`config.mk`:
```
export PLATFORM = asap7
export DESIGN_NAME = clkdiv_gen
export DESIGN_NICKNAME = d
export VERILOG_FILES = /design/src/rtl/clkdiv_gen.sv
export SDC_FILE = /design/constraint.sdc
export NUM_CORES = 1
export LEC_CHECK = 0
export BUFFER_PORTS_ARGS = -buffer_cell BUFx4_ASAP7_75t_R
export CAP_MARGIN = 20
export CORE_ASPECT_RATIO = 0.75
export CORE_MARGIN = 1
export CORE_UTILIZATION = 40
export CORNER = BC
export DETAILED_ROUTE_END_ITERATION = 10
export PLACE_DENSITY = 0.65
export SLEW_MARGIN = 20
export SYNTH_ARGS = -nofsm -noshare
export SYNTH_HDL_FRONTEND = slang
export SYNTH_SLANG_ARGS = --single-unit
```
`constraint.sdc`:
```
# times in ps, capacitances in fF
create_clock -name fclk -period 697 [get_ports fclk]
set_clock_uncertainty 5 [all_clocks]
set_input_delay 104.55 -clock fclk [delete_from_list [all_inputs] [get_ports fclk]]
set_output_delay 104.55 -clock fclk [all_outputs]
set_load 5 [all_outputs]
```
`src/rtl/clkdiv_gen.sv`:
```
// Multi-channel programmable clock divider: registered, glitch-free divided
// clocks with per-channel run enable and period-aligned ratio updates.
module clkdiv_gen #(
  parameter int NCH      = 2,
  parameter int DIVW     = 8,
  parameter int DIV_INIT = 5
) (
  input  logic            fclk,
  input  logic            rst,
  input  logic [NCH-1:0]  en,
  input  logic [NCH-1:0]  div_wr,
  input  logic [DIVW-1:0] div_val,
  output logic [NCH-1:0]  clk_out,
  output logic [NCH-1:0]  tick,
  output logic [NCH-1:0]  busy
);

  typedef enum logic [1:0] {IDLE, RUN, STOP} state_t;

  localparam logic [DIVW-1:0] DIV_RST = DIVW'(DIV_INIT);

  if (DIV_INIT < 2 || DIV_INIT > (1 << DIVW) - 1) begin : g_bad_init
    $error("clkdiv_gen: DIV_INIT outside 2..2^DIVW-1");
  end

  logic div_ok;
  assign div_ok = (div_val >= DIVW'(2));

  for (genvar gi = 0; gi < NCH; gi++) begin : g_ch
    state_t          state_reg, state_next;
    logic [DIVW-1:0] cnt_reg, cnt_next;
    logic [DIVW-1:0] div_reg, div_next;
    logic [DIVW-1:0] pdiv_reg, pdiv_next;
    logic            busy_reg, busy_next;
    logic            clk_reg, clk_next;
    logic            tick_reg, tick_next;
    logic            wrap, apply;

    always_comb begin
      state_next = state_reg;
      cnt_next   = cnt_reg;
      wrap       = (state_reg != IDLE) && (cnt_reg == div_reg - DIVW'(1));

      case (state_reg)
        IDLE: begin
          cnt_next = '0;
          if (en[gi]) state_next = RUN;
        end
        RUN: begin
          cnt_next = wrap ? '0 : cnt_reg + DIVW'(1);
          // Dropping en on the last cycle of a period means that period is already complete.
          if (!en[gi]) state_next = wrap ? IDLE : STOP;
        end
        STOP: begin
          cnt_next = wrap ? '0 : cnt_reg + DIVW'(1);
          if (wrap) state_next = en[gi] ? RUN : IDLE;
        end
        default: begin
          state_next = IDLE;
          cnt_next   = '0;
        end
      endcase

      // Ratio changes land only on a period boundary, or immediately when idle.
      apply     = busy_reg && ((state_reg == IDLE) || wrap);
      div_next  = apply ? pdiv_reg : div_reg;
      pdiv_next = pdiv_reg;
      busy_next = busy_reg && !apply;
      if (div_wr[gi] && div_ok) begin
        pdiv_next = div_val;
        busy_next = 1'b1;
      end

      clk_next  = (state_next != IDLE) && (cnt_next < (div_next >> 1));
      tick_next = (state_next == RUN) && (cnt_next == '0);
    end

    always_ff @(posedge fclk) begin
      if (rst) begin
        state_reg <= IDLE;
        cnt_reg   <= '0;
        div_reg   <= DIV_RST;
        pdiv_reg  <= DIV_RST;
        busy_reg  <= 1'b0;
        clk_reg   <= 1'b0;
        tick_reg  <= 1'b0;
      end else begin
        state_reg <= state_next;
        cnt_reg   <= cnt_next;
        div_reg   <= div_next;
        pdiv_reg  <= pdiv_next;
        busy_reg  <= busy_next;
        clk_reg   <= clk_next;
        tick_reg  <= tick_next;
      end
    end

    assign clk_out[gi] = clk_reg;
    assign tick[gi]    = tick_reg;
    assign busy[gi]    = busy_reg;
  end

endmodule

```
==> flow_summary.toml, run 1 <==
[status]
status = "complete, no violations"

[sta]
hold_viol = 0
layout_min_cycle_time_ps = 333
whs_ps = 42.3
setup_viol = 0
worstMarginPinSlew_ps = 163
slew_headroom_pct = 49.2
setup_tns_ps = 0
final.period_utilization_pct = 47.8
fmax_mhz = 3000
setup_ws_ps = 364
maxSlewViolCount = 0
rsz0062_at_grt = "false"

[grt]
grt-ovfl-total = 0
grt_pass1_vias = 3228
grt_max_degree = 33
grt.total_usage_pct = 6.86
grt_first_pass_wirelength_mm = 1.59

[clock_tree]
h-tree-depth = 3
cts.hold.buffers_added = 0
tritoncts = "done"
cts_root_buffer = "BUFx4"
clk_latency_ps = 46
ctsResizeCount = 0
clk_path_buf_depth = 2
path_clk_slew_ps = 14
cts_buffers = 9
clock_sinks = 58
cts_setup_buffers = 0

[finish]
fin_nets = 432
fill_cells = 636
antennaDiodeCount = 0
layout-drive-gt1-share_pct = 38.6
area_growth_pct = 5.18

[yosys]
synth_area_per_cell_um2 = 0.128
synth_top_cell_by_area = "DFFHQNx1"
yosys_warnings = 1
synth.distinct_cells = 39
synth_commonest_cells = "DFFHQNx1 (58), NAND2x1 (37), INVx1 (31), AND2x2 (28), OA211x2 (27)"
synthCells = 417
ys_seq_elements = 58
synth_ff_type = "DFFHQNx1"
synthesis.area_um2 = 53.4
synth-seq-area-share_pct = 31.7
synth.area.top_cells = "DFFHQNx1 (32%), NAND2x1 (6.1%), OA211x2 (5.9%)"
syn_nets = 431
async_flop_share_pct = 0
synth.most_common_cell = "DFFHQNx1"
yosysTopAreaCellShare_pct = 31.7

[worst_setup_path]
cpMostUsedCell = "AO21x1"
cp.arrival_ps = 374
worstSetupPathType = "flop to flop"
slowest_delay_ps = 53
critPathCaptureType = "flop"
path_max_fanout = 13
cpMaxStageDelayCell = "DFFHQNx1"
startpoint_type = "flop"
crit_start = "g_ch[0].div_reg[2]"
reg2reg_from = "g_ch[0].div_reg[2]"
crit_chain = "AND4x1, XNOR2x2, OR3x1, AO21x1, OAI21x1, AO21x1, OA33x2, AND3x1, AOI22x1, OA211x2"
worst_ep_required_time_ps = 738

[floorplan]
rows = 36
io_pins = 20
dieArea_um2 = 184
die_w_um = 15.3
core_region_area_um2 = 129
fp.dieH_um = 12.0
initial_core_util_pct = 41.4

[place]
dpl.hpwl_um = 754
place_ws_ps = 359
portBuffers = 19
gp_congestion = 0.538

[drt]
drt_iter0_markers = 121
m2_length_um = 478
via_count = 3567
routed_wl_mm = 1.00
routedWlPerCell_um = 2.04
final_antenna_net_count = 0
m4WireLength_um = 80
dr.pass1.iters = 3
viasPerCell = 7.25
drc = 0
dr_wl_m3_um = 422

[power_and_ir_drop]
comb_power_share_pct = 22.8
p_sw_share_pct = 28.4
seqPwrFrac_pct = 48.4
leakagePower_uw = 0.0366
peakVddDrop_mv = 0.997
p_sw_uw = 82.8
power.density_mw_per_mm2 = 5190
p_int_uw = 209
pwr-share-clk_pct = 28.8

[job]
cap_violations = 0

[hold_path]
worst_hold_path_type = "flop to flop"
hp-start = "g_ch[1].pdiv_reg[2]"
## cell type report
cell class / instances / area [um2] / share of cell area, %
Multi-Input combinational cell: 299 / 32.6 / 58.0
Sequential cell: 58 / 16.9 / 30.1
Tap cell: 72 / 2.10 / 3.74
Timing Repair Buffer: 19 / 1.94 / 3.45
Inverter: 31 / 1.36 / 2.41
Clock buffer: 13 / 1.30 / 2.31
## per-layer routing
layer / global-route usage [%] / part of all wire (%)
M2: 18.4 / 48
M3: 11.2 / 42
M4: 2.35 / 8.0
M5: 2.05 / 2.1
M6: 0 / 0
M7: 0 / 0
## worst max-delay path: cells and delay by family (launching register included)
family | cells | cell delay (ps)
AO/OA/AOI/OAI | 6 | 168
XOR/XNOR | 1 | 29
flip-flops | 1 | 52
AND/OR/NAND/NOR | 3 | 75
## stage by stage
step           cells  cell area (um2)  power (uW)  util, %
2_1_floorplan    417             53.4         205        -
3_3_place_gp     479             54.9         211     42.5
3_5_place_dp     479             54.9         211     42.5
4_1_cts          492             56.2         293     43.5
5_1_grt          492             56.2         300     43.5
6_report         492             56.2         292     43.5
## power by group through the flow
stage          logic (uW)  clock network (uW)  registers [uW]
4_1_cts              66.5                85.5             141
3_5_place_dp         66.3                   0             145
5_1_grt              69.3                89.4             142
2_1_floorplan        62.1                   0             143
3_3_place_gp         66.1                   0             145
6_report             66.5                83.9             141
## worst paths after layout
path | endpoint | slack (ps) | depth (start not counted)
setup reg to reg | g_ch[0].clk_reg | 364 | 10
hold reg to reg | g_ch[1].pdiv_reg[2] | 42 | 2
hold / removal | g_ch[1].pdiv_reg[2] | 42 | 2
setup / recovery | g_ch[0].clk_reg | 364 | 10
## cells by family after synthesis
kind of cell	after synthesis	synth area share, %
and+or+nand+nor	151	26.3
xor gates and xnor gates	29	8.70
buffers and inverters	60	7.34
DFF	58	31.7
adders and majority gates	2	0.491
AOI/OAI and AO/OA	117	25.5
## layout by cell type (no fill, tap or decap), types with 4 or more instances in the layout
cell type  Yosys  routed
OAI21x1        9       9
AND4x1         5       5
NAND2x1       37      37
OR3x1         20      20
AO21x1        25      25
OR4x1          4       4
AND3x1        21      21
DFFHQNx1      58      58
NOR2x1        16      16
OR2x2         11      11
BUFx4          0      28
AOI21x1        8       8
AOI22x1        5       5
XNOR2x2       14      14
AOI211x1       4       4
INVx1         31      31
OA21x2        22      22
XOR2x2        15      15
AND2x2        28      28
AO22x1         7       7
OA211x2       27      27
(Power assumes the default switching activity.)
==> inputs of run 2 (changes only) <==
--- a/config.mk
+++ b/config.mk
@@ -5,6 +5,7 @@
 export SDC_FILE = /design/constraint.sdc
 export NUM_CORES = 1
 export LEC_CHECK = 0
+export ABC_AREA = 1
 export BUFFER_PORTS_ARGS = -buffer_cell BUFx4_ASAP7_75t_R
 export CAP_MARGIN = 20
 export CORE_ASPECT_RATIO = 0.75
@@ -12,7 +13,7 @@
 export CORE_UTILIZATION = 40
 export CORNER = BC
 export DETAILED_ROUTE_END_ITERATION = 10
-export PLACE_DENSITY = 0.65
+export PLACE_DENSITY = 0.67
 export SLEW_MARGIN = 20
 export SYNTH_ARGS = -nofsm -noshare
 export SYNTH_HDL_FRONTEND = slang
==> constraint.sdc (replaced) <==
# times in ps, capacitances in fF
create_clock -name fclk -period 300 [get_ports fclk]
set_clock_uncertainty 5 [all_clocks]
set_input_delay 45 -clock fclk [delete_from_list [all_inputs] [get_ports fclk]]
set_output_delay 45 -clock fclk [all_outputs]
set_load 5 [all_outputs]
==> run 2 against run 1 <==
  * Clock power rose to 4.7 times the previous value
  * Register-to-register slack got worse by 350 ps
  * Utilization rose by 3.4 points
  * Total power rose to 3.2 times the previous value
  * Synthesized cell count rose by 26%
  * Die area rose by 15%
  * Global-route usage rose by 0.12 points
  * Non-clock buffer count rose by 31
  * Synthesized area rose by 17%
  * Setup slack got worse by 350 ps
  * Largest cell class unchanged
==> flow_summary.toml, run 2 <==
[status]
status = "complete, no violations"

[worst_setup_path]
cp.arrival_ps = 321
critPathCaptureType = "flop"
r2r_cells = 12
path_max_fanout = 6
startpoint_type = "flop"
worstSetupPathType = "flop to flop"
r2r_setup_slack_ps = 13
worst_ep_required_time_ps = 334

[grt]
grt-ovfl-total = 0
grt_max_degree = 36
grt_pass1_vias = 3950
grt_first_pass_wirelength_mm = 1.87
grt.total_usage_pct = 6.97

[drt]
drt_iter0_markers = 97
m2_length_um = 533
drc = 0
dr.pass1.iters = 2
viasPerCell = 6.50
via_count = 4226
dr_wl_m3_um = 502
routedWlPerCell_um = 1.78
final_antenna_net_count = 0
routed_wl_mm = 1.16
m4WireLength_um = 104

[yosys]
synthesis.area_um2 = 62.6
async_flop_share_pct = 0
synth_commonest_cells = "INVx1 (77), NOR2x1 (59), DFFHQNx1 (58), NAND2x1 (54), OAI21x1 (50)"
yosys_warnings = 1
syn_nets = 540
synth_area_per_cell_um2 = 0.119
synth_ff_type = "DFFHQNx1"
synth.area.top_cells = "DFFHQNx1 (27%), OAI21x1 (9.3%), NOR2x1 (8.2%)"
synth.distinct_cells = 30
yosysTopAreaCellShare_pct = 27.0
synth-seq-area-share_pct = 27.0
synth_top_cell_by_area = "DFFHQNx1"
synth.most_common_cell = "INVx1"
synthCells = 526
ys_seq_elements = 58

[sta]
fmax_mhz = 3480
layout_min_cycle_time_ps = 287
maxSlewViolCount = 0
worstMarginPinSlew_ps = 85.3
final.period_utilization_pct = 95.8
slew_headroom_pct = 73.3
setup_viol = 0
setup_tns_ps = 0
hold_viol = 0

[power_and_ir_drop]
p_int_uw = 659
comb_power_share_pct = 24.2
power.density_mw_per_mm2 = 13300
p_sw_share_pct = 30.2
seqPwrFrac_pct = 34.5
pwr-share-clk_pct = 41.4
p_sw_uw = 285
leakagePower_uw = 0.0471
peakVddDrop_mv = 4.02

[hold_path]
holdPathStages = 2
worst_hold_path_type = "input pin to flop"

[place]
dpl.cell_count = 621
gp_congestion = 0.546
portBuffers = 19
dpl.hpwl_um = 917

[floorplan]
fp.dieH_um = 12.8
dieArea_um2 = 211
rows = 39
initial_core_util_pct = 41.2
die_w_um = 16.4
core_region_area_um2 = 152
io_pins = 20

[job]
cap_violations = 0

[finish]
layout.cells.non_filler = 650
final_common_cell = "INVx1"
fin_nets = 581
antennaDiodeCount = 0
final_cell_mix = "INVx1 (73), DFFHQNx1 (57), NOR2x1 (56)"
layout-drive-gt1-share_pct = 30.6
area_growth_pct = 13.8

[clock_tree]
clock_sinks = 58
cts_buffers = 9
h-tree-depth = 3
cts_root_buffer = "BUFx4"
path_clk_slew_ps = 19
clk_path_buf_depth = 2
clk_latency_ps = 48
tritoncts = "done"
cts.hold.buffers_added = 0
==> run 2: changes by cell type in the layout (fill, tap and decap cells not counted), sizes merged, moves of 25 or more <==
cell / delta
BUF: +31
AOI21: +32
NOR2: +50
INV: +52
NAND2: +25
OAI21: +41
==> run 2: metal layers <==
metal / track usage [%] / vias to the layer above / share of wire, %
M1: - / 1757 / -
M5: 1.51 / 0 / 1.5
M2: 18.3 / 2272 / 46
M7: 0 / - / 0
M6: 0 / 0 / 0
M4: 1.76 / 17 / 9.0
M3: 12.6 / 180 / 43
==> run 2: path summary, 6_finish.rpt <==
kind | startpoint | to
max | g_ch[0].div_reg[1] | g_ch[0].tick_reg
min | div_val[4] | g_ch[0].pdiv_reg[4]
max reg2reg | g_ch[0].div_reg[1] | g_ch[0].tick_reg
min reg2reg | g_ch[1].pdiv_reg[6] | g_ch[1].div_reg[6]
==> run 2: power by group through the flow <==
stage / clock, uW / sequential (uW) / combinational [uW]
after floorplan: 0 / 334 / 189
after global placement: 0 / 336 / 215
after detailed placement: 0 / 336 / 216
after CTS: 393 / 326 / 217
after global routing: 402 / 326 / 239
final: 391 / 326 / 228
==> run 2: cells by family after synthesis <==
family / share of synthesized area, %
AOI/OAI and AO/OA: 24.6
xor gates and xnor gates: 5.12
buffers and inverters: 9.01
DFF: 27.0
and+or+nand+nor: 34.3
==> run 2: repair_timing <==
item / 4_1_cts / 5_1_grt
setup buffers: 0 / 12
endpoints found under the setup margin: 0 / 3
resized for setup: 0 / 12
==> run 2: through the flow <==
stage | hold WS [ps] | total power, uW | area, um2 | worst slack, ps | util [%]
global route | 13.0 | 967 | 71.3 | -0.664 | 46.9
CTS | 13.9 | 936 | 69.5 | 4.72 | 45.8
finish | 14.9 | 944 | 71.3 | 12.5 | 46.9
floorplan | 38.4 | 523 | 62.6 | 11.5 | -
detailed placement | 41.8 | 553 | 66.5 | 3.34 | 43.8
global placement | 40.8 | 552 | 66.5 | 5.58 | 43.8
==> run 2: layout make-up <==
type	instances	area, um2
Timing Repair Buffer	50	4.83
Multi-Input combinational cell	368	40.6
Fill cell	765	80.6
Inverter	80	3.63
Clock buffer	13	2.67
Tap cell	78	2.27
Sequential cell	58	16.9
Clock inverter	3	0.306
==> run 2: critical path, stage by stage, from the launching register on <==
cell and delay (ps):
DFFHQNx1 49, BUFx3 23, XOR2x2 27, NAND2x1 7, NAND2x1 10, OAI21x1 12
NOR2x2 16, NAND3x1 11, OAI21x1 29, NOR2x1 26, INVx2 12, AND4x1 25
AND3x1 19
==> inputs of run 3 (changes only) <==
--- a/config.mk
+++ b/config.mk
@@ -13,6 +13,7 @@
 export CORE_UTILIZATION = 40
 export CORNER = BC
 export DETAILED_ROUTE_END_ITERATION = 10
+export GPL_ROUTABILITY_DRIVEN = 0
 export PLACE_DENSITY = 0.67
 export SLEW_MARGIN = 20
 export SYNTH_ARGS = -nofsm -noshare
==> constraint.sdc (replaced) <==
# times in ps, capacitances in fF
create_clock -name fclk -period 260 [get_ports fclk]
set_clock_uncertainty 5 [all_clocks]
set_input_delay 39 -clock fclk [delete_from_list [all_inputs] [get_ports fclk]]
set_output_delay 39 -clock fclk [all_outputs]
set_load 5 [all_outputs]
==> run 3 against run 2 <==
  * The run now ends with setup timing unresolved
  * Sequential share of layout area fell by 1.9 points
  * Final area increased by 9.0%
  * Non-clock buffer count up 64
  * Total power grew 15%
  * Clock-buffer cell count fell by 1
  * Combinational power increased by 35%
  * Setup slack got worse by 38 ps
  * Final cell count up 9.7%
  * Highest routed layer unchanged
  * Flip-flop and latch count is the same
  * Hold slack got worse by 7.3 ps
==> flow_summary.toml, run 3 (synthesized netlist as in run 2, its figures left out) <==
[clock_tree]
path_clk_slew_ps = 18
cts_root_buffer = "BUFx4"
clock_sinks = 58
cts_buffers = 9
tritoncts = "done"
h-tree-depth = 3
clk_path_buf_depth = 2
clk_latency_ps = 48

[finish]
final_cell_mix = "BUFx3 (85), INVx1 (71), NOR2x1 (56)"
area_growth_pct = 24.0
fin_nets = 644
layout-drive-gt1-share_pct = 39.7
multi_input_area_um2 = 41.3
fin_util_pct = 51.1
final_common_cell = "BUFx3"
seq_area_um2 = 17.0
fill_cells = 736
antennaDiodeCount = 0

[worst_setup_path]
cpMaxStageDelayCell = "DFFHQNx2"
reg2reg_from = "g_ch[1].div_reg[1]"
slowest_delay_ps = 49
cp.arrival_ps = 326
critPathCaptureType = "flop"
worstSetupPathType = "flop to flop"
path_max_fanout = 5
startpoint_type = "flop"
worst_ep_required_time_ps = 301
r2r_cells = 15
rr_endpoint = "g_ch[1].clk_reg"
crit_chain = "NAND3x2, BUFx3, OAI21x1, NAND2x1, XOR2x2, NOR2x1, NAND3x1, BUFx3, NAND2x2, INVx1, NAND2x1, NAND3x1, NAND2x1, OAI21x1, AOI21x1"
r2r_setup_slack_ps = -26
cpMostUsedCell = "NAND2x1"

[floorplan]
fp.dieH_um = 12.8
io_pins = 20
core_region_area_um2 = 152
dieArea_um2 = 211
rows = 39
initial_core_util_pct = 41.2
die_w_um = 16.4

[drt]
drt_iter0_markers = 66
routedWlPerCell_um = 1.78
viasPerCell = 6.56
m2_length_um = 585
m4WireLength_um = 99
drc = 0
dr_wl_m3_um = 565
dr.pass1.iters = 3
top_layer = "M5"
routed_wl_mm = 1.27
via_count = 4675
final_antenna_net_count = 0

[sta]
setup_ws_ps = -25.7
hold_viol = 0
layout_min_cycle_time_ps = 286
rsz0062_at_grt = "true"
worstMarginPinSlew_ps = 73.6
fmax_mhz = 3500
maxSlewViolCount = 0
setup_viol = 7
final.period_utilization_pct = 110
slew_headroom_pct = 77.0

[place]
portBuffers = 19
dpl.hpwl_mm = 1.01
place_ws_ps = -29.1

[power_and_ir_drop]
power.density_mw_per_mm2 = 14000
peakVddDrop_mv = 5.00
leakagePower_uw = 0.0556

[hold_path]
hp-start = "div_val[7]"
worst_hold_path_type = "input pin to flop"
holdPathStages = 2
holdPathEnd = "g_ch[1].pdiv_reg[7]"

[grt]
grt_max_degree = 36
grt-ovfl-total = 0
grt_first_pass_wirelength_mm = 2.05
grt.total_usage_pct = 7.67
grt_pass1_vias = 4309

[status]
violations = "setup timing"
status = "finished with violations"

[job]
cap_violations = 0
## run 3: cell types whose count changed in the layout (fill, tap and decap cells not counted), sizes merged
cell | before | now
BUF | 63 | 126
INV | 83 | 84
NOR2 | 66 | 65
## run 3: cell type report
type                            count  share of cell area (%)
Multi-Input combinational cell    367                    53.2
Sequential cell                    58                    21.9
Timing Repair Buffer              114                    14.0
Inverter                           80                    4.73
Tap cell                           78                    2.93
Clock buffer                       12                    2.87
Clock inverter                      4                   0.507
## run 3: stage by stage
stage / TNS (ps) / power (uW) / hold WS (ps) / instance area, um2 / std cells
floorplan: -52.9 / 605 / 38.4 / 62.9 / 526
detailed placement: -126 / 675 / 41.0 / 72.4 / 685
global placement: -103 / 673 / 40.3 / 72.4 / 685
global route: -192 / 1110 / 3.77 / 77.7 / 713
CTS: -69.9 / 1080 / 5.87 / 76.3 / 710
finish: -94.5 / 1080 / 7.55 / 77.7 / 713
## run 3: how the worst max path moves through the flow
stage / from / to / cells after the start
after detailed placement: g_ch[1].div_reg[1] / g_ch[1].clk_reg / 15
after global routing: g_ch[1].div_reg[0] / g_ch[1].clk_reg / 15
after CTS: g_ch[1].div_reg[0] / g_ch[1].clk_reg / 15
after floorplan: g_ch[1].div_reg[1] / g_ch[1].clk_reg / 14
final: g_ch[1].div_reg[1] / g_ch[1].clk_reg / 15
after global placement: g_ch[0].div_reg[1] / g_ch[0].tick_reg / 12
## run 3: power by group
part / internal [uW] / total (uW) / switching [uW]
clock network: 247 / 403 / 156
logic: 137 / 308 / 171
registers: 358 / 374 / 16.4
## run 3: critical path: cells and delay by family, from the launching register on
| family | cells | cell delay, ps |
|---|---|---|
| xor gates and xnor gates | 1 | 26 |
| DFF | 1 | 49 |
| and+or+nand+nor | 8 | 116 |
| buffers and inverters | 3 | 56 |
| AOI/OAI and AO/OA | 3 | 29 |
## run 3: timing repair
item / in CTS / in global routing
hold buffers: 0 / 0
endpoints found under the setup margin: 9 / 17
resized for setup: 7 / 20
cloned: 0 / 0
pin swaps: 13 / 20
setup buffers: 9 / 6
## run 3: routing by layer
metal	GRT usage, %	vias to the layer above
M6	0	0
M7	0	-
M1	-	1879
M4	1.82	18
M2	19.9	2559
M3	14.0	219
M5	1.80	0
